The PDK used here is ASAP7 with modified .lib files: the timing, capacitance and power values were changed, while the .lef, .gds and wire RC files are unchanged. All results below are for the modified .lib, and differ from what the original PDK gives.

File: config.mk
export PLATFORM = asap7
export DESIGN_NAME = reg_bank_stack
export DESIGN_NICKNAME = d
export VERILOG_FILES = /design/src/rtl/reg_bank_stack.sv
export SDC_FILE = /design/constraint.sdc
export NUM_CORES = 1
export LEC_CHECK = 0
export ABC_AREA = 1
export BC_NLDM_LIB_FILES = /design/modified/asap7sc7p5t_AO_RVT_FF_nldm_211120.lib /design/modified/asap7sc7p5t_INVBUF_RVT_FF_nldm_220122.lib /design/modified/asap7sc7p5t_OA_RVT_FF_nldm_211120.lib /design/modified/asap7sc7p5t_SIMPLE_RVT_FF_nldm_211120.lib /design/modified/asap7sc7p5t_SEQ_RVT_FF_nldm_220123.lib
export BUFFER_PORTS_ARGS = -buffer_cell BUFx4_ASAP7_75t_R
export CAP_MARGIN = 5
export CORE_ASPECT_RATIO = 1.4
export CORE_MARGIN = 1
export CORE_UTILIZATION = 33
export CORNER = BC
export DETAILED_ROUTE_END_ITERATION = 16
export PLACE_DENSITY = 0.6
export SETUP_SLACK_MARGIN = 20.0
export SYNTH_ARGS = -nofsm -noshare
export SYNTH_HDL_FRONTEND = slang
export SYNTH_SLANG_ARGS = --single-unit
File: constraint.sdc
# times in ps, capacitances in fF
create_clock -name clk -period 170 [get_ports clk]
set_input_delay 8.5 -clock clk [delete_from_list [all_inputs] [get_ports clk]]
set_output_delay 8.5 -clock clk [all_outputs]
set_load 5 [all_outputs]
File: src/rtl/reg_bank_stack.sv
// reg_bank_stack: NREGS-entry register bank with four-source load.
// Register 0 (accumulator) has a DEPTH-entry LIFO save/restore stack.
module reg_bank_stack #(
  parameter int WIDTH = 8,
  parameter int NREGS = 4,
  parameter int DEPTH = 8,
  localparam int AW  = (NREGS > 2) ? $clog2(NREGS) : 1,
  localparam int SPW = $clog2(DEPTH + 1)
) (
  input  logic                    clk,
  input  logic                    rst,
  input  logic [WIDTH-1:0]        iInbox,
  input  logic [WIDTH-1:0]        iMem,
  input  logic [WIDTH-1:0]        iData,
  input  logic [WIDTH-1:0]        iAlu,
  input  logic [1:0]              muxR,
  input  logic                    wR,
  input  logic [AW-1:0]           wAddr,
  input  logic [AW-1:0]           rAddr,
  input  logic                    push,
  input  logic                    pop,
  output logic signed [WIDTH-1:0] R,
  output logic signed [WIDTH-1:0] rData,
  output logic [SPW-1:0]          sp,
  output logic                    empty,
  output logic                    full,
  output logic                    err
);

  localparam int SAW = (DEPTH > 1) ? $clog2(DEPTH) : 1;
  localparam logic [AW:0] NR = (AW + 1)'(NREGS);

  typedef enum logic [1:0] {
    S_EMPTY,
    S_PARTIAL,
    S_FULL
  } st_e;

  logic [WIDTH-1:0] regs_q [NREGS];
  logic [WIDTH-1:0] regs_d [NREGS];
  logic [WIDTH-1:0] stack_q [DEPTH];
  logic [SPW-1:0]   sp_q, sp_d;
  logic             err_q, err_d;
  st_e              st_q, st_d;

  logic             op_push, op_pop, op_swap;
  logic             push_ok, pop_ok, swap_ok;
  logic             stk_we;
  logic [SAW-1:0]   top_idx, stk_waddr;
  logic [WIDTH-1:0] src;
  logic             wr_ok;

  // Load source select and stack operation decode
  always_comb begin
    src = iInbox;
    unique case (muxR)
      2'd0: src = iInbox;
      2'd1: src = iMem;
      2'd2: src = iData;
      2'd3: src = iAlu;
    endcase
    op_push   = push & ~pop;
    op_pop    = pop & ~push;
    op_swap   = push & pop;
    push_ok   = op_push & ~empty;
    push_ok   = op_push & ~full;
    pop_ok    = op_pop & ~empty;
    swap_ok   = op_swap & ~empty;
    top_idx   = SAW'(sp_q - SPW'(1));
    stk_we    = ~rst & (push_ok | swap_ok);
    stk_waddr = push_ok ? SAW'(sp_q) : top_idx;
    wr_ok     = wR & ({1'b0, wAddr} < NR);
  end

  // Next register, pointer and error state
  always_comb begin
    regs_d = regs_q;
    sp_d   = sp_q;
    err_d  = err_q;
    if (wr_ok) regs_d[wAddr] = src;
    if (pop_ok | swap_ok) regs_d[0] = stack_q[top_idx];
    if (push_ok) sp_d = sp_q + SPW'(1);
    if (pop_ok) sp_d = sp_q - SPW'(1);
    if ((op_push & full) | ((op_pop | op_swap) & empty))
      err_d = 1'b1;
  end

  // Register bank, pointer and sticky error flops
  always_ff @(posedge clk) begin
    if (rst) begin
      for (int i = 0; i < NREGS; i++) regs_q[i] <= '0;
      sp_q  <= '0;
      err_q <= 1'b0;
    end else begin
      regs_q <= regs_d;
      sp_q   <= sp_d;
      err_q  <= err_d;
    end
  end

  // Stack storage, not reset
  always_ff @(posedge clk) begin
    if (stk_we) stack_q[stk_waddr] <= regs_q[0];
  end

  // Occupancy FSM state register
  always_ff @(posedge clk) begin
    if (rst) st_q <= S_EMPTY;
    else     st_q <= st_d;
  end

  // Occupancy FSM next state, tracks sp
  always_comb begin
    st_d = st_q;
    unique case (st_q)
      S_EMPTY: begin
        if (push_ok)
          st_d = (DEPTH == 1) ? S_FULL : S_PARTIAL;
      end
      S_PARTIAL: begin
        if (push_ok && sp_q == SPW'(DEPTH - 1))
          st_d = S_FULL;
        else if (pop_ok && sp_q == SPW'(1))
          st_d = S_EMPTY;
      end
      S_FULL: begin
        if (pop_ok)
          st_d = (DEPTH == 1) ? S_EMPTY : S_PARTIAL;
      end
      default: st_d = S_EMPTY;
    endcase
  end

  // Occupancy FSM outputs
  always_comb begin
    empty = 1'b0;
    full  = 1'b0;
    unique case (st_q)
      S_EMPTY:   empty = 1'b1;
      S_PARTIAL: ;
      S_FULL:    full = 1'b1;
      default:   empty = 1'b1;
    endcase
  end

  // Read ports and status
  always_comb begin
    R     = regs_q[0];
    rData = ({1'b0, rAddr} < NR) ? regs_q[rAddr] : '0;
    sp    = sp_q;
    err   = err_q;
  end

`ifndef SYNTHESIS
  logic seen_rst_q;

  // Remember that a reset has been applied
  always @(posedge clk) begin
    if (rst) seen_rst_q <= 1'b1;
  end

  // Trace accumulator changes
  always @(R) begin
    $display("reg_bank_stack: R = %0h", R);
  end

  // State must be fully known once reset has been seen
  always @(posedge clk) begin
    if (seen_rst_q === 1'b1 && !rst)
      assert (!$isunknown({regs_q[0], sp_q, err_q}))
      else $error("reg_bank_stack: unknown bits in R/sp/err");
  end
`endif

endmodule

File: asap7_excerpts/config.mk
# From asap7/config.mk (excerpt)
# The design's config.mk overrides what is set with ?=.
export DONT_USE_CELLS          = *x1p*_ASAP7* *xp*_ASAP7*
export DONT_USE_CELLS          += SDF* ICG*
export IO_PLACER_H             ?= M4
export IO_PLACER_V             ?= M5
export MIN_ROUTING_LAYER       ?= M2
export MIN_CLK_ROUTING_LAYER   ?= M4
export MAX_ROUTING_LAYER       ?= M7
File: asap7_excerpts/tech.lef
# From asap7/lef/asap7_tech_1x_201209.lef (excerpt)
LAYER M1
  TYPE ROUTING ;
  DIRECTION VERTICAL ;
  PITCH 0.036 ;
  WIDTH 0.018 ;
END M1
LAYER M2
  TYPE ROUTING ;
  DIRECTION HORIZONTAL ;
  WIDTH 0.018 ;
  PITCH 0.045 0.036 ;
END M2
LAYER M3
  TYPE ROUTING ;
  DIRECTION VERTICAL ;
  PITCH 0.036 ;
  WIDTH 0.018 ;
END M3
LAYER M4
  TYPE ROUTING ;
  DIRECTION HORIZONTAL ;
  PITCH 0.048 ;
  WIDTH 0.024 ;
END M4
LAYER M5
  TYPE ROUTING ;
  DIRECTION VERTICAL ;
  PITCH 0.048 ;
  WIDTH 0.024 ;
END M5
LAYER M6
  TYPE ROUTING ;
  DIRECTION HORIZONTAL ;
  PITCH 0.064 ;
  WIDTH 0.032 ;
END M6
LAYER M7
  TYPE ROUTING ;
  DIRECTION VERTICAL ;
  PITCH 0.064 ;
  WIDTH 0.032 ;
  TYPE ROUTING ;
  DIRECTION VERTICAL ;
END M7
# From asap7/lef/asap7sc7p5t_28_R_1x_220121a.lef (excerpt)
SITE asap7sc7p5t
  CLASS CORE ;
  SIZE 0.054 BY 0.270 ;
END asap7sc7p5t
File: asap7_excerpts/setRC.tcl
# From asap7/setRC.tcl (excerpt)
# Resistance in kohm and capacitance in fF, per um of wire. Final timing uses extracted values instead.
set_layer_rc -layer M2 -resistance 4.62311E-02 -capacitance 1.84542E-01
set_layer_rc -layer M3 -resistance 3.63251E-02 -capacitance 1.53955E-01
set_layer_rc -layer M4 -resistance 2.03083E-02 -capacitance 1.89434E-01
set_layer_rc -layer M5 -resistance 1.93005E-02 -capacitance 1.71593E-01
set_layer_rc -layer M6 -resistance 1.18619E-02 -capacitance 1.76146E-01
set_layer_rc -layer M7 -resistance 1.25311E-02 -capacitance 1.47030E-01
set_wire_rc -signal -resistance 3.23151E-02 -capacitance 1.73323E-01
set_wire_rc -clock -resistance 5.13971E-02 -capacitance 1.44549E-01
File: asap7_excerpts/modified/cells.lib
/* Modified .lib (not the original ASAP7 values) */
/* Excerpt of the modified library that the flow read. Cells: for some kinds of gate, the type with
   the most instances after synthesis of the first run. It also covers part of the worst setup path
   after synthesis of the first run. Some of that path's arcs have their delay table, with only the
   index points near the path's slews and loads. Further tables are examples, with their first few
   index points only. All files have the units and conditions of the first. Everything else is left
   out. */
/* /design/modified/asap7sc7p5t_AO_RVT_FF_nldm_211120.lib (modified) */
library (asap7sc7p5t_AO_RVT_FF_nldm_211120) {
  delay_model : table_lookup;
  capacitive_load_unit (1,ff);
  leakage_power_unit : "1pW";
  time_unit : "1ps";
  voltage_unit : "1V";
  nom_voltage : 0.77;
  lu_table_template (delay_template_7x7_x1) {
    variable_1 : input_net_transition;
    variable_2 : total_output_net_capacitance;
  }
  power_lut_template (power_template_7x7_x1) {
    variable_1 : input_transition_time;
    variable_2 : total_output_net_capacitance;
  }
  cell (AOI21x1_ASAP7_75t_R) {
    area : 0.11664;
    leakage_power () {
      value : 101.799;
    }
    pin (Y) {
      direction : output;
      function : "(!A1 * !B) + (!A2 * !B)";
      timing () {
        related_pin : "A1";
        timing_sense : negative_unate;
        timing_type : combinational;
        cell_rise (delay_template_7x7_x1) {
          index_1 ("5, 10, 20");
          index_2 ("0.72, 1.44");
          values ( \
            "6.02376, 7.72172", \
            "6.93188, 8.65925", \
            "8.18819, 10.2248" \
          );
        }
      }
      internal_power () {
        related_pin : "B";
        when : "(!A1 * !A2)";
        rise_power (power_template_7x7_x1) {
          index_1 ("5, 10");
          index_2 ("0.36, 0.72, 1.44");
          values ( \
            "0.224112, 0.227412, 0.230841", \
            "0.22034, 0.222171, 0.2254" \
          );
        }
      }
    }
    pin (A1) {
      direction : input;
      capacitance : 1.27698;
    }
    pin (A2) {
      direction : input;
      capacitance : 1.12246;
    }
    pin (B) {
      direction : input;
      capacitance : 1.27887;
    }
  }
}
/* /design/modified/asap7sc7p5t_INVBUF_RVT_FF_nldm_220122.lib (modified) */
library (asap7sc7p5t_INVBUF_RVT_FF_nldm_211120) {
  lu_table_template (delay_template_7x7_x1) {
    variable_1 : input_net_transition;
    variable_2 : total_output_net_capacitance;
  }
  cell (BUFx2_ASAP7_75t_R) {
    area : 0.0729;
    leakage_power () {
      value : 140.036;
    }
    pin (Y) {
      direction : output;
      function : "A";
    }
    pin (A) {
      direction : input;
      capacitance : 0.617435;
    }
  }
  cell (BUFx6f_ASAP7_75t_R) {
    area : 0.1458;
    pin (Y) {
      direction : output;
      function : "A";
      timing () {
        related_pin : "A";
        timing_sense : positive_unate;
        timing_type : combinational;
        cell_fall (delay_template_7x7_x1) {
          index_1 ("5, 10");
          index_2 ("2.88, 5.76, 11.52");
          values ( \
            "10.9624, 12.4954, 15.0717", \
            "12.5632, 14.0851, 16.6803" \
          );
        }
      }
    }
    pin (A) {
      direction : input;
      capacitance : 1.42648;
    }
  }
  cell (INVx1_ASAP7_75t_R) {
    area : 0.04374;
    leakage_power () {
      value : 42.0749;
    }
    pin (Y) {
      direction : output;
      function : "!A";
      timing () {
        related_pin : "A";
        timing_sense : negative_unate;
        timing_type : combinational;
        cell_fall (delay_template_7x7_x1) {
          index_1 ("5, 10, 20, 40");
          index_2 ("0.72, 1.44, 2.88, 5.76");
          values ( \
            "4.13033, 5.61334, 8.56183, 14.4313", \
            "5.20118, 6.9843, 10.0053, 15.8176", \
            "6.54843, 8.94098, 12.6358, 18.6993", \
            "8.2289, 11.4547, 16.451, 23.9799" \
          );
        }
      }
    }
    pin (A) {
      direction : input;
      capacitance : 0.861482;
    }
  }
}
/* /design/modified/asap7sc7p5t_OA_RVT_FF_nldm_211120.lib (modified) */
library (asap7sc7p5t_OA_RVT_FF_nldm_211120) {
  lu_table_template (delay_template_7x7_x1) {
    variable_1 : input_net_transition;
    variable_2 : total_output_net_capacitance;
  }
  cell (OAI21x1_ASAP7_75t_R) {
    area : 0.11664;
    leakage_power () {
      value : 168.497;
    }
    pin (Y) {
      direction : output;
      function : "(!A1 * !A2) + (!B)";
      timing () {
        related_pin : "A1";
        timing_sense : negative_unate;
        timing_type : combinational;
        cell_rise (delay_template_7x7_x1) {
          index_1 ("5, 10");
          index_2 ("0.72, 1.44");
          values ( \
            "6.25176, 7.82283", \
            "7.48621, 9.03263" \
          );
        }
      }
    }
    pin (A1) {
      direction : input;
      capacitance : 1.21443;
    }
    pin (A2) {
      direction : input;
      capacitance : 1.05734;
    }
    pin (B) {
      direction : input;
      capacitance : 1.35131;
    }
  }
}
/* /design/modified/asap7sc7p5t_SIMPLE_RVT_FF_nldm_211120.lib (modified) */
library (asap7sc7p5t_SIMPLE_RVT_FF_nldm_250407) {
  lu_table_template (delay_template_7x7) {
    variable_1 : input_net_transition;
    variable_2 : total_output_net_capacitance;
  }
  power_lut_template (power_template_7x7) {
    variable_1 : input_transition_time;
    variable_2 : total_output_net_capacitance;
  }
  cell (AND2x2_ASAP7_75t_R) {
    area : 0.08748;
    pin (Y) {
      direction : output;
      function : "(A * B)";
      timing () {
        related_pin : "A";
        timing_sense : positive_unate;
        timing_type : combinational;
        cell_fall (delay_template_7x7) {
          index_1 ("5, 10");
          index_2 ("1.44, 2.88, 5.76");
          values ( \
            "8.42967, 9.71571, 11.9018", \
            "9.39919, 10.6853, 12.874" \
          );
        }
      }
    }
    pin (A) {
      direction : input;
      capacitance : 0.537251;
    }
    pin (B) {
      direction : input;
      capacitance : 0.54816;
    }
  }
  cell (AND3x1_ASAP7_75t_R) {
    area : 0.08748;
    cell_leakage_power : 117.358;
    leakage_power () {
      value : 117.358;
    }
    pin (Y) {
      direction : output;
      function : "(A * B * C)";
      internal_power () {
        related_pin : "C";
        rise_power (power_template_7x7) {
          index_1 ("5, 10");
          index_2 ("0.72, 1.44, 2.88");
          values ( \
            "0.304185, 0.312446, 0.322414", \
            "0.295215, 0.303387, 0.313386" \
          );
        }
      }
    }
    pin (A) {
      direction : input;
      capacitance : 0.620656;
    }
    pin (B) {
      direction : input;
      capacitance : 0.581825;
    }
    pin (C) {
      direction : input;
      capacitance : 0.613146;
    }
  }
  cell (NAND2x1_ASAP7_75t_R) {
    area : 0.08748;
    cell_leakage_power : 81.7855;
    leakage_power () {
      value : 81.7855;
    }
    pin (Y) {
      direction : output;
      function : "(!A) + (!B)";
      timing () {
        related_pin : "A";
        timing_sense : negative_unate;
        timing_type : combinational;
        cell_rise (delay_template_7x7) {
          index_1 ("5, 10");
          index_2 ("0.72, 1.44, 2.88");
          values ( \
            "6.66925, 8.39119, 11.7384", \
            "8.07882, 9.81105, 13.181" \
          );
        }
      }
    }
    pin (A) {
      direction : input;
      capacitance : 1.34872;
    }
    pin (B) {
      direction : input;
      capacitance : 1.35069;
    }
  }
  cell (NOR2x1_ASAP7_75t_R) {
    area : 0.08748;
    cell_leakage_power : 46.7904;
    leakage_power () {
      value : 46.7904;
    }
    pin (Y) {
      direction : output;
      function : "(!A * !B)";
      timing () {
        related_pin : "A";
        timing_sense : negative_unate;
        timing_type : combinational;
        cell_rise (delay_template_7x7) {
          index_1 ("5, 10, 20");
          index_2 ("0.72, 1.44");
          values ( \
            "5.35426, 6.84497", \
            "6.316, 7.85429", \
            "7.55503, 9.38909" \
          );
        }
      }
    }
    pin (A) {
      direction : input;
      capacitance : 1.52522;
    }
    pin (B) {
      direction : input;
      capacitance : 1.54587;
    }
  }
  cell (OR2x2_ASAP7_75t_R) {
    area : 0.08748;
    cell_leakage_power : 178.354;
    leakage_power () {
      value : 178.354;
    }
    pin (Y) {
      direction : output;
      function : "(A) + (B)";
      timing () {
        related_pin : "B";
        timing_sense : positive_unate;
        timing_type : combinational;
        cell_rise (delay_template_7x7) {
          index_1 ("10, 20");
          index_2 ("1.44, 2.88");
          values ( \
            "8.57451, 9.9115", \
            "10.157, 11.4925" \
          );
        }
      }
    }
    pin (A) {
      direction : input;
      capacitance : 0.740614;
    }
    pin (B) {
      direction : input;
      capacitance : 0.737934;
    }
  }
  cell (XOR2x2_ASAP7_75t_R) {
    area : 0.16038;
    cell_leakage_power : 208.19;
    leakage_power () {
      value : 208.19;
    }
    pin (Y) {
      direction : output;
      function : "(A * !B) + (!A * B)";
      timing () {
        related_pin : "A";
        timing_sense : non_unate;
        timing_type : combinational;
        cell_rise (delay_template_7x7) {
          index_1 ("10, 20, 40");
          index_2 ("1.44, 2.88, 5.76");
          values ( \
            "15.4763, 17.1075, 19.8794", \
            "17.0839, 18.7165, 21.4901", \
            "19.4609, 21.0806, 23.8471" \
          );
        }
      }
    }
    pin (A) {
      direction : input;
      capacitance : 1.0257;
    }
    pin (B) {
      direction : input;
      capacitance : 1.11419;
    }
  }
}
/* /design/modified/asap7sc7p5t_SEQ_RVT_FF_nldm_220123.lib (modified) */
library (asap7sc7p5t_SEQ_RVT_FF_nldm_220123) {
  lu_table_template (delay_template_7x7) {
    variable_1 : input_net_transition;
    variable_2 : total_output_net_capacitance;
  }
  power_lut_template (passive_power_template_7x1) {
    variable_1 : input_transition_time;
  }
  cell (DFFHQNx1_ASAP7_75t_R) {
    area : 0.2916;
    leakage_power () {
      value : 229.061;
    }
    pin (QN) {
      direction : output;
      function : "IQN";
      timing () {
        related_pin : "CLK";
        timing_sense : non_unate;
        timing_type : rising_edge;
        cell_rise (delay_template_7x7) {
          index_1 ("5, 10");
          index_2 ("2.88, 5.76, 11.52");
          values ( \
            "36.153, 43.9021, 57.4666", \
            "37.4614, 45.2279, 58.8036" \
          );
        }
      }
    }
    pin (CLK) {
      direction : input;
      capacitance : 0.50635;
      internal_power () {
        when : "(!D * !QN)";
        fall_power (passive_power_template_7x1) {
          index_1 ("5, 10, 20");
          values ( \
            "0.510957, 0.506832, 0.503161" \
          );
        }
      }
    }
    pin (D) {
      direction : input;
      capacitance : 0.602709;
    }
    ff (IQN,IQNN) {
      clocked_on : "CLK";
      next_state : "!D";
    }
  }
}
# results with the modified .lib
### Yosys cells after proc, flatten, opt, wreduce, memory -nomap -nowiden

Memories as Yosys holds them, arrays and structs flattened.
Index checks and enable logic that the tools add are counted.

* add/subtract/negate cells: 2
* order comparisons: 3
* eq/ne operators: 10
* mux-type cells: 21
* bitwise logic cells: 19
* reductions and logical operators: 9

Operators with widths (number)
* bitwise mux 32 bit: 1
* 2-to-1 mux 32 bit: 1
* 2-to-1 mux 8 bit: 4
* case mux 8 bit (4 select lines): 1
* binary-select mux 8 bit (select 2 bit): 1
* demux 8 bit (select 2 bit): 1
* AND 1 bit: 9
* 2-to-1 mux 2 bit: 4
* 2-to-1 mux 4 bit: 2
* == test 2 bit (second input constant): 3
* >= comparator 3 bit (second input constant): 2
* NOT 2 -> 3 bit: 2
* case mux 2 bit (3 select lines): 1
* adder 4 x 1 -> 4 bit (second input constant): 1
* == test 2 x 1 -> 1 bit (second input constant): 2
* == test 4 x 1 -> 1 bit (second input constant): 1
* == test 4 x 3 -> 1 bit (second input constant): 1
* zero test 2 bit: 2
* 2-to-1 mux 1 bit: 4
* != test 2 bit (second input constant): 2
* NOT 1 bit: 4
* OR 1 bit: 4
* nonzero test 2 bit: 2
* subtractor 4 x 1 -> 4 bit (second input constant): 1
* other kinds (6): 8

* register bits after elaboration: 39
* RAM bits: 64
* bits of input ports: 43
* output and inout bits: 23
* logic and storage cells: 72
* memories kept: 1

Memories
* stack_q: words 8, width 8, read ports 1, clocked after Yosys merged registers in 0, wr ports 1, line 41 `logic [WIDTH-1:0] stack_q [DEPTH];`

### Depth between registers and ports, before layout

Gate-level depths: netlist of the first run.

* depth in word-level cells: 8
* gate-level depth with buffers: 10
* depth with buffers taken out: 8

### Least setup slack after synthesis of the first run

No wires, ideal clock.

* path kind: register to register
* start point: register st_q[0]
* end point: memory stack_q[3][7]
* setup time: 12.5 ps
* arrival time: 156.8 ps
* data required time: 157.5 ps
* setup slack: 0.8 ps
* cell stages (with the launch flop): 11
* buffers on the path: 2
* cells stage by stage: DFFHQNx1 INVx1 OR2x2 AND2x2 BUFx6f XOR2x2 INVx1 AND2x4 BUFx5 AOI21x1 OR2x2

* word-level cells in the longest chain between the ends: 8
* elaborated cells on any way between the ends: 12
* those cells by class: 2 x eq/ne; 4 x mux; 5 x bitwise; 1 x reduce/logical

Ends and longest elaborated chain
* start: declaration: line 44 `st_e st_q, st_d;`
* start signal: assignment: line 109 `else st_q <= st_d;`
* == test 2 bit: line 138 `unique case (st_q)`
* 2-to-1 mux 1 bit: line 138
* NOT 1 bit: line 66 `push_ok = op_push & ~full;`
* AND 1 bit: line 66
* OR 1 bit: line 70 `stk_we = ~rst & (push_ok | swap_ok);`
* AND 1 bit: line 70
* 2-to-1 mux 1 bit: line 103 `if (stk_we) stack_q[stk_waddr] <= regs_q[0];`
* 2-to-1 mux 1 bit (implied by the code): line 103
* end: declaration: line 41

Several ways; a longest one is shown, not always the timed one.

### Worst setup path after layout of the first run

* start point: register st_q[0]
* end point: memory stack_q[4][0]

Same word-level chain as after synthesis.

### Use of the excerpt's cells after synthesis of the first run

Instances and area
* AOI21x1: number 120, area of all instances 13.997 um2
* DFFHQNx1: number 103, area of all instances 30.035 um2
* AND3x1: number 99, area of all instances 8.661 um2
* OR2x2: number 73, area of all instances 6.386 um2
* INVx1: number 62, area of all instances 2.712 um2
* NOR2x1: number 56, area of all instances 4.899 um2
* OAI21x1: number 33, area of all instances 3.849 um2
* BUFx2: number 33, area of all instances 2.406 um2
* NAND2x1: number 21, area of all instances 1.837 um2
* AND2x2: number 17, area of all instances 1.487 um2
* BUFx6f: number 13, area of all instances 1.895 um2
* XOR2x2: number 5, area of all instances 0.802 um2
* other types (12): number 116, area of all instances 11.649 um2
* all cells: number 751, area of all instances 90.615 um2

### Slew, load and delay along the worst setup path after synthesis of the first run

No wires, ideal clock.

* path kind: register to register
* launch clock arrival: 0.0 ps

Arc by arc
* DFFHQNx1: timing arc CLK->QN, edge in and out rise->rise, input slew 0.0 ps, fanout 5, output load 3.82 fF, cell delay 37.4 ps, arrival at the output 37.4 ps
* INVx1: timing arc A->Y, edge in and out rise->fall, input slew 26.5 ps, fanout 4, output load 4.21 fF, cell delay 16.9 ps, arrival at the output 54.3 ps
* OR2x2: timing arc B->Y, edge in and out fall->fall, input slew 22.6 ps, fanout 1, output load 0.53 fF, cell delay 11.3 ps, arrival at the output 65.5 ps
* AND2x2: timing arc A->Y, edge in and out fall->fall, input slew 3.4 ps, fanout 1, output load 1.42 fF, cell delay 8.1 ps, arrival at the output 73.7 ps
* BUFx6f: timing arc A->Y, edge in and out fall->fall, input slew 4.1 ps, fanout 9, output load 9.71 fF, cell delay 14.0 ps, arrival at the output 87.6 ps
* XOR2x2: timing arc A->Y, edge in and out fall->rise, input slew 10.9 ps, fanout 2, output load 1.89 fF, cell delay 16.1 ps, arrival at the output 103.8 ps
* INVx1: timing arc A->Y, edge in and out rise->fall, input slew 6.5 ps, fanout 1, output load 1.05 fF, cell delay 5.2 ps, arrival at the output 108.9 ps
* AND2x4: timing arc A->Y, edge in and out fall->fall, input slew 6.3 ps, fanout 10, output load 7.46 fF, cell delay 10.3 ps, arrival at the output 119.2 ps
* BUFx5: timing arc A->Y, edge in and out fall->fall, input slew 7.2 ps, fanout 10, output load 12.77 fF, cell delay 21.6 ps, arrival at the output 140.9 ps
* AOI21x1: timing arc A1->Y, edge in and out fall->rise, input slew 16.6 ps, fanout 1, output load 0.74 fF, cell delay 7.8 ps, arrival at the output 148.7 ps
* OR2x2: timing arc B->Y, edge in and out rise->rise, input slew 11.7 ps, fanout 1, output load 0.60 fF, cell delay 8.1 ps, arrival at the output 156.8 ps

* arrival time: 156.8 ps
* data required time: 157.5 ps
* setup slack: 0.8 ps

# results with the modified .lib
==> metrics, run 1 <==
#FFs+latches synth just over 100; crit path max fanout 13; CTS Buf Count 9; Synth Net Count 794; Peak VDD IR 7.47 mV; row count 72; Initial Utilization between 30% and 40%; DR vias 6674; P&R area growth vs syn 20.0%; Worst Reg2Reg Path Length in Cells 7; first-pass GRT wire length 3210 um; Total GRT Usage 7.31%; final hold vios 0; syn avg cell area about 0.12 um^2; status finished, final reports clean; share of cells above drive strength 1 33.6%; Worst Setup End Kind flip-flop; post-route minimum period between 150 and 200 ps; H-tree depth 3; Hold Path Origin wAddr[0]; critical-path cell list BUFx3 > AO21x2 > AOI21x1 > AND2x6 > BUFx12f > AND3x1 > OR2x2; Max Cap Viol 0; final setup vio count 0; Top Ports 66; CP bufs+invs 2; yosys warns 1; number of routed nets with antenna violations 0; Initial DRC Count 130; Post-DP HPWL roughly 1400 um; drt drc 0; buffers added on ports 65; CTS max path bufs 2; largest net degree at the start of global routing 36; synthesized cell area ~91 um^2; clock slew at reported path FFs 25 ps; Setup Skew 4.72 ps; Setup crit start st_q[0]; Worst-Margin Slew 107 ps; Data required, critical path 211 ps; Largest delay share family, worst path flip-flops; DR vias/cell 6.69; fin crit share slightly above 90%; Worst slew margin 66.6%; Final GP Congestion between 0.5 and 0.6; Max Fclk 6.34 GHz; Horiz. Die Dim 16.0 um; Wirelength per Cell 2.16 um; Worst EP arrival 199 ps; pre-CTS worst setup slack 2.57 ps; core region area 271 um^2; LEAKAGE 112 nW; crit path kind flip-flop to flip-flop; setup ws final 12.2 ps; final instance area about 110 um^2; Area after DPL 99.1 um^2; library cells used by synthesis 24; full die area roughly 350 um^2; end of the worst hold path regs_q[20]; # diodes 0; post-layout util 40.1%; R2R setup slack 12 ps; crit start category flip-flop; DR pass1 iterations 3; RR Endpoint stack_q[4][0]; height of the die 21.6 um; total negative slack 0 ps; CTS tree done; vias in the first global route roughly 6k; GR Overflow Total 0; nets@finish around 890; hold crit path type input pin to flip-flop; clock sinks 103; Power Dens Cells 30300 nW/um^2; slowest CP cell DFFHQNx2; Routed WL 2160 um; max-slew violations 0; RSZ-0062 raised after global routing yes; Hold Path Depth 4; clock root cell BUFx4; Worst-Skew Late Latency between 40 and 50 ps; sequential area share after synthesis 33.1%; crit-path max cell delay 45 ps; launch point of the worst reg-to-reg path st_q[0]; Syn Inst Count 751
-- cells by family (layout without fill, tap and decap cells) --
group	count (synthesis)	count (layout)	synth area share [%]
compound gates	232	232	28.1
xor+xnor	5	5	0.885
simple gates	290	298	28.7
flops	103	103	33.1
buf+inv	121	215	9.19
-- power by group --
part / internal (mW) / total [mW] / leakage [nW] / switching, mW
logic: 0.756 / 1.45 / 85.4 / 0.698
registers: 1.02 / 1.33 / 24.7 / 0.312
clock network: 0.187 / 0.516 / 1.73 / 0.329
-- how the worst max path moves through the flow --
stage / endpoint / depth (start not counted)
after floorplan: stack_q[6][4] / 10
after CTS: stack_q[7][5] / 8
after detailed placement: st_q[1] / 7
final: stack_q[4][0] / 7
after global routing: stack_q[2][1] / 8
after global placement: st_q[1] / 7
-- through the flow --
step | total power, mW | hold WS, ps | std cells
2_1_floorplan | 2.58 | 19.8 | 751
3_3_place_gp | 2.67 | 31.1 | 929
3_5_place_dp | 2.68 | 31.4 | 929
4_1_cts | 3.25 | 0.630 | 987
5_1_grt | 3.41 | 0.139 | 997
6_report | 3.30 | 0.758 | 997
-- layout make-up --
| cell class | instances | area (um^2) |
|---|---|---|
| Sequential cell | 103 | 30.1 |
| Fill cell | 1319 | 162 |
| Timing Repair Buffer | 137 | 16.1 |
| Inverter | 62 | 2.90 |
| Tap cell | 144 | 4.20 |
| Multi-Input combinational cell | 535 | 53.9 |
| Clock inverter | 6 | 0.437 |
| Clock buffer | 10 | 1.09 |
-- sequential cells by signal, indices dropped and copies added, names as in the netlist --
signal   flops
stack_q     64
regs_q      24
R            8
sp           4
st_q         2
err          1
-- worst reg2reg max path, delay by kind of cell, from the launching register on --
family,cells,stage delay [ps]
AO/OA/AOI/OAI,2,29
buffers and inverters,2,36
flip-flops,1,45
AND/OR/NAND/NOR,3,42
-- routing by layer --
layer | global-route usage, % | vias up | routed length [um]
M6 | 0 | 0 | 0
M2 | 15.1 | 3670 | 785
M4 | 0.897 | 55 | 108
M3 | 16.8 | 247 | 1190
M7 | 0 | - | 0
M1 | - | 2702 | -
M5 | 2.35 | 0 | 74
-- cell usage after synthesis, drive strengths merged --
library cell  number  area share (%)
AOI22              6            0.97
AND3              99             9.6
AOI21            120              15
OR4                4            0.45
OR2               73             7.0
NOR2              56             5.4
NAND2             21             2.0
OR5                1            0.13
INV               62             3.0
AND4               2            0.23
OAI22              5            0.80
AO21              65             6.3
OR3                8            0.77
BUF               59             6.2
DFFHQN           103              33
AND2              26             3.1
XOR2               5            0.88
OAI21             33             4.2
OA21               3            0.34
-- cells in the final DEF (no fill, tap or decap) --
master and instances:
OAI21x1 33, BUFx12f 13, DFFHQNx2 4, OR4x1 4
AND2x4 8, OR5x1 1, BUFx4f 4, BUFx8 1
AND2x2 16, OAI22x1 5, BUFx4 63, INVx3 2
AND2x6 10, BUFx6f 20, AND3x1 99, INVx4 1
XOR2x2 5, AOI21x1 120, NAND2x1 19, AO21x2 1
BUFx2 23, INVx1 50, AOI22x1 6, OR3x1 8
NAND2x2 2, BUFx3 22, DFFHQNx1 99, BUFx10 1
AND4x1 2, OR2x2 73, OA21x2 3, INVx5 1
NOR2x1 56, AO21x1 64, INVx2 14
-- timing repair --
action                                  CTS  global route
pin swaps                                 5            23
cloned                                    9             6
endpoints found under the setup margin   87            90
hold endpoints to repair                 13             2
setup buffers                            13             2
hold buffers                             20             2
gates resized for setup                  54            33
Power figures use the tool's default switching activity.
==> run 2, diff against run 1 <==
--- a/config.mk
+++ b/config.mk
@@ -13,7 +13,9 @@
 export CORE_MARGIN = 1
 export CORE_UTILIZATION = 33
 export CORNER = BC
+export CTS_CLUSTER_SIZE = 14
 export DETAILED_ROUTE_END_ITERATION = 16
+export MAX_ROUTING_LAYER = M5
 export PLACE_DENSITY = 0.6
 export SETUP_SLACK_MARGIN = 20.0
 export SYNTH_ARGS = -nofsm -noshare
# results with the modified .lib
==> run 2 against run 1 <==
Critical path type unchanged. Wire length rose by 5.0%. Via count rose by 2.0%. Design area rose by 2.9%.
==> metrics, run 2 (synthesis gave the netlist of run 1 again) <==
Max Fclk 6.46 GHz (+2.0%); Area after DPL 99.4 um^2 (+0.24%); largest reg by FF count stack_q; Largest delay share family, worst path flip-flops; Data required, critical path 218 ps (+6 ps); share of cells above drive strength 1 35.9% (+2.2 points); crit-path max cell delay 45 ps (about the same); Initial Utilization 33.5% (unchanged); Worst EP arrival 202 ps (+3 ps); RSZ-0062 raised after global routing yes; pre-CTS worst setup slack 13.0 ps (+10.4 ps); clock slew at reported path FFs 23 ps (about the same); P&R area growth vs syn 23.5%; crit start category flip-flop; # diodes 0 (unchanged); nets@finish 908 (+1.9%); Worst-Margin Slew 92.7 ps (-14.3 ps); max-slew violations 0 (unchanged); CTS Buf Count 9 (unchanged); CTS tree done; drt drc 0 (unchanged); height of the die 21.6 um (unchanged); DR vias 6809 (+2.0%); status finished, final reports clean; Hold Path Origin iMem[1]; H-tree depth 3 (unchanged); Worst-Skew Late Latency 49 ps (about the same); CTS max path bufs 2 (unchanged); full die area 346 um^2 (unchanged); DR vias/cell 6.71 (+0.31%); LEAKAGE 117 nW (+4.8%); Setup crit start st_q[0]; row count 72 (unchanged); core region area 271 um^2 (unchanged); slowest CP cell DFFHQNx2; crit path kind flip-flop to flip-flop; most frequent cells in the layout 120 x AOI21x1, 100 x DFFHQNx1, 99 x AND3x1, 73 x OR2x2; crit path max fanout 6 (-7); post-layout util 41.3% (+1.2 points); Final GP Congestion 0.585 (+6.7%); post-route minimum period 155 ps (-3.02 ps); GR Overflow Total 0 (unchanged); launch point of the worst reg-to-reg path st_q[0]; Worst Setup End Kind flip-flop; Wirelength per Cell 2.23 um (+3.3%); Worst slew margin 71.0% (+4.5 points); Routed WL 2260 um (+5.0%); crit-path most repeated cell AOI21x1; most common cell after layout, fill and taps aside AOI21x1; total negative slack 0 ps (unchanged); CP bufs+invs 2 (unchanged); DR pass1 iterations 4 (+1); Horiz. Die Dim 16.0 um (unchanged); final instance area 112 um^2 (+2.9%); clock root cell BUFx4; max reg flops 64 (unchanged); first-pass GRT wire length 3200 um (-0.19%); Total GRT Usage 9.46% (+2.2 points); Max Cap Viol 0 (unchanged); largest net degree at the start of global routing 36 (unchanged); Initial DRC Count 38 (-71%); vias in the first global route 6116 (-0.39%); setup ws final 15.2 ps (+3.02 ps); critical-path cell list XOR2x2 > NAND2x2 > AOI21x1 > BUFx3 > AND2x4 > BUFx4 > AOI21x1 > OR2x2; Setup Skew 4.64 ps (-0.0774 ps); Power Dens Cells 30500 nW/um^2 (+0.51%); fin crit share 91.0% (-1.8 points); final hold slack 1.50 ps (+0.740 ps); final setup vio count 0 (unchanged); Post-DP HPWL 1390 um (-0.44%); Peak VDD IR 8.15 mV (+9.1%); clock sinks 103 (unchanged); number of routed nets with antenna violations 0 (unchanged); Top Ports 66 (unchanged); final hold vios 0 (unchanged); buffers added on ports 65 (unchanged); hold crit path type input pin to flip-flop
-- run 2: cell count changes in the layout (fill, tap and decap cells not counted), moves of 2 or more --
cell and change:
BUFx10 +2, BUFx2 +4, INVx1 -2, BUFx4f +2, BUFx6f -4, NOR2x1 -7, BUFx8 +2, AND2x4 +5
NOR2x2 +7, BUFx3 +5
-- run 2: worst reg2reg max path: stages, from the launching register on --
cell      delay, ps
DFFHQNx2         45
XOR2x2           23
NAND2x2           7
AOI21x1          13
BUFx3            16
AND2x4           13
BUFx4            23
AOI21x1           8
OR2x2             9
-- run 2: path summary, 6_finish.rpt --
path	end	slack (ps)	cells after the start
setup / recovery	stack_q[7][7]	15	8
hold / removal	R[1]	1	5
setup reg to reg	stack_q[7][7]	15	8
hold reg to reg	err	31	1
-- run 2: layout make-up --
| cell class | instances | area, um^2 |
|---|---|---|
| clock buffers | 11 | 1.27 |
| clock inverters | 5 | 0.685 |
| fillers | 1310 | 159 |
| inverters | 62 | 2.93 |
| multi-input cells | 539 | 55.0 |
| flip-flops and latches | 103 | 30.1 |
| well taps | 144 | 4.20 |
| repair buffers | 150 | 17.8 |
-- run 2: power by group --
| part | internal (mW) | leakage [nW] | total, mW | switching [mW] |
|---|---|---|---|---|
| Sequential | 1.02 | 24.7 | 1.35 | 0.328 |
| Combinational | 0.782 | 90.5 | 1.50 | 0.717 |
| Clock | 0.221 | 2.07 | 0.566 | 0.345 |
-- run 2: timing repair --
item	in CTS	in global routing
gates resized for setup	43	54
setup endpoints to repair	59	88
setup buffers	5	14
hold buffers	24	3
hold endpoints to repair	19	4
pin swaps	8	79
gates cloned	4	17
-- run 2: layer usage --
metal	track usage [%]	wire, um
M5	2.19	66
M3	16.8	1260
M4	1.01	133
M6	-	0
M7	-	0
M2	14.9	803
-- run 2: stage by stage --
| step | cells | total power, mW |
|---|---|---|
| 3_3_place_gp | 931 | 2.67 |
| 5_1_grt | 1014 | 3.53 |
| 6_report | 1014 | 3.41 |
| 2_1_floorplan | 751 | 2.58 |
| 3_5_place_dp | 931 | 2.68 |
| 4_1_cts | 980 | 3.29 |
==> run 3, diff against run 2 <==
--- a/config.mk
+++ b/config.mk
@@ -16,7 +16,7 @@
 export CTS_CLUSTER_SIZE = 14
 export DETAILED_ROUTE_END_ITERATION = 16
 export MAX_ROUTING_LAYER = M5
-export PLACE_DENSITY = 0.6
+export PLACE_DENSITY = 0.58
 export SETUP_SLACK_MARGIN = 20.0
 export SYNTH_ARGS = -nofsm -noshare
 export SYNTH_HDL_FRONTEND = slang
==> constraint.sdc (replaced) <==
# times in ps, capacitances in fF
create_clock -name clk -period 180 [get_ports clk]
set_input_delay 9 -clock clk [delete_from_list [all_inputs] [get_ports clk]]
set_output_delay 9 -clock clk [all_outputs]
set_load 5 [all_outputs]
# results with the modified .lib
==> run 3 against run 2 <==
Cell count decreased by 2.4%. Combinational power shrank 15%. Design area shrank 5.8%. Sequential power fell by 7%. Critical path type unchanged. Flip-flop and latch count unchanged. Critical path depth is the same. Worst setup slack better by 0.99 ps. Clock power shrank 8.8%. Maximum frequency is 5.5% lower. Non-clock buffer count decreased by 12. Wire length decreased by 12%. Via count down 5.6%.
==> metrics, run 3 (synthesis gave the netlist of run 1 again) <==
Horiz. Die Dim 16.0 um (unchanged); CTS tree done; Clock power frac 16.9% (+0.3 points); core region area 271 um^2 (unchanged); post-layout util 38.9% (-2.4 points); Worst Reg2Reg Path Length in Cells 8 (unchanged); buffers added on ports 65 (unchanged); Peak VDD IR 5.82 mV (-29%); CTS max path bufs 2 (unchanged); status finished, final reports clean; setup ws final 16.2 ps (+0.985 ps); Internal 1.81 mW (-11%); crit start category flip-flop; # diodes 0 (unchanged); sequential share of power 41.2% (+1.7 points); clock slew at reported path FFs 22 ps (about the same); DR pass1 iterations 4 (unchanged); number of routed nets with antenna violations 0 (unchanged); crit path max fanout 32 (+26); combinational fraction of design power 41.8% (-2.1 points); height of the die 21.6 um (unchanged); Worst-Skew Late Latency 49 ps (about the same); share of cells above drive strength 1 32.0% (-3.8 points); Total GRT Usage 9.18% (-0.29 points); clock root cell BUFx4; Max Fclk 6.11 GHz (-5.5%); launch point of the worst reg-to-reg path sp[0]; Max Cap Viol 0 (unchanged); most common cell after layout, fill and taps aside AOI21x1; most frequent cells in the layout 120 x AOI21x1, 99 x DFFHQNx1, 99 x AND3x1, 74 x BUFx4, 73 x OR2x2; placed cell count 931 (unchanged); final hold vios 0 (unchanged); nets@finish 884 (-2.6%); crit path kind flip-flop to flip-flop; first-pass GRT wire length 3110 um (-2.8%); row count 72 (unchanged); post-route minimum period 164 ps (+9.01 ps); clock sinks 103 (unchanged); Worst EP arrival 207 ps (+4 ps); Top Ports 66 (unchanged); CTS Buf Count 9 (unchanged); final setup vio count 0 (unchanged); P&R area growth vs syn 16.3%; RR Endpoint stack_q[3][2]; drt drc 0 (unchanged); Initial Utilization 33.5% (unchanged); Design Power 3.05 mW (-11%); largest net degree at the start of global routing 36 (unchanged); Data required, critical path 223 ps (+5 ps); LEAKAGE 103 nW (-12%); GR Overflow Total 0 (unchanged); hold crit path type input pin to flip-flop; Area after DPL 98.9 um^2 (-0.45%); Final GP Congestion 0.584 (-0.17%); vias in the first global route 6135 (+0.31%); R2R setup slack 16 ps (about the same); fin crit share 91.0% (about the same); Psw 1.24 mW (-11%); Setup Skew 4.03 ps (-0.617 ps); Worst slew margin 68.0% (-3.0 points); switching share of power 40.7% (about the same); Hold Path Depth 5 (unchanged); final hold slack 1.44 ps (-0.0573 ps); H-tree depth 3 (unchanged); Routed WL 1990 um (-12%); Setup crit start sp[0]; Worst Setup End Kind flip-flop; max-slew violations 0 (unchanged); Post-DP HPWL 1430 um (+3.4%); Initial DRC Count 143 (+280%); end of the worst hold path R[1]; Hold Path Origin iMem[1]; largest reg by FF count stack_q; RSZ-0062 raised after global routing no; final instance area 105 um^2 (-5.8%); Wirelength per Cell 2.01 um (-9.9%); post-route insts no fill 990 (-2.4%); max reg flops 64 (unchanged); total negative slack 0 ps (unchanged); DR vias 6427 (-5.6%); full die area 346 um^2 (unchanged); Power Dens Cells 28900 nW/um^2 (-5.2%); Worst-Margin Slew 102 ps (+9.65 ps); pre-CTS worst setup slack 17.9 ps (+4.91 ps); DR vias/cell 6.49 (-3.3%)
## run 3: cell types whose count changed in the layout (fill, tap and decap cells not counted), moves of 4 or more
cell     before  now
NOR2x1       49   56
AND2x4       13    3
BUFx6f       16   10
NOR2x2        7    0
BUFx12f      14    4
INVx1        48   56
AND2x6       10    6
INVx2        13    8
BUFx4        64   74
## run 3: how the worst max path moves through the flow
stage	slack (ps)	cells after the start	end
after global placement	17	7	stack_q[7][4]
final	16	8	stack_q[3][2]
after CTS	18	8	R[2]
after detailed placement	18	9	stack_q[7][3]
after floorplan	18	10	stack_q[1][0]
after global routing	15	8	stack_q[3][2]
## run 3: repair_timing
item                                   in CTS  in global routing
cloned                                      0                  3
gates resized for setup                     6                 27
setup buffers                               2                 12
pin swaps                                   0                  7
hold buffers                               26                  0
setup endpoints to repair                  15                 66
endpoints found under the hold margin      17                  0
## run 3: power groups by stage
stage / sequential (mW) / combinational (mW) / clock (mW)
global route: 1.28 / 1.34 / 0.544
detailed placement: 1.29 / 1.23 / 0
global placement: 1.29 / 1.22 / 0
finish: 1.26 / 1.27 / 0.516
floorplan: 1.26 / 1.14 / 0
CTS: 1.26 / 1.26 / 0.523
## run 3: metal layers
layer | wire length, um | track usage, %
M2 | 747 | 14.5
M3 | 1070 | 15.8
M6 | 0 | -
M5 | 69 | 2.42
M7 | 0 | -
M4 | 101 | 1.35
## run 3: layout make-up
class                           instances  area [um^2]
Clock buffer                           10         1.15
Inverter                               62         2.80
Tap cell                              144         4.20
Sequential cell                       103         30.1
Timing Repair Buffer                  138         14.0
Clock inverter                          6        0.700
Fill cell                            1354          165
Multi-Input combinational cell        527         52.4
## run 3: worst max-delay path, cell delays in order (launching register included)
cell      delay (ps)
DFFHQNx2          43
BUFx6f            17
XOR2x2            14
INVx2              7
OAI21x1            9
NAND2x1           12
AND2x6            13
AND3x1            15
OR2x2              8
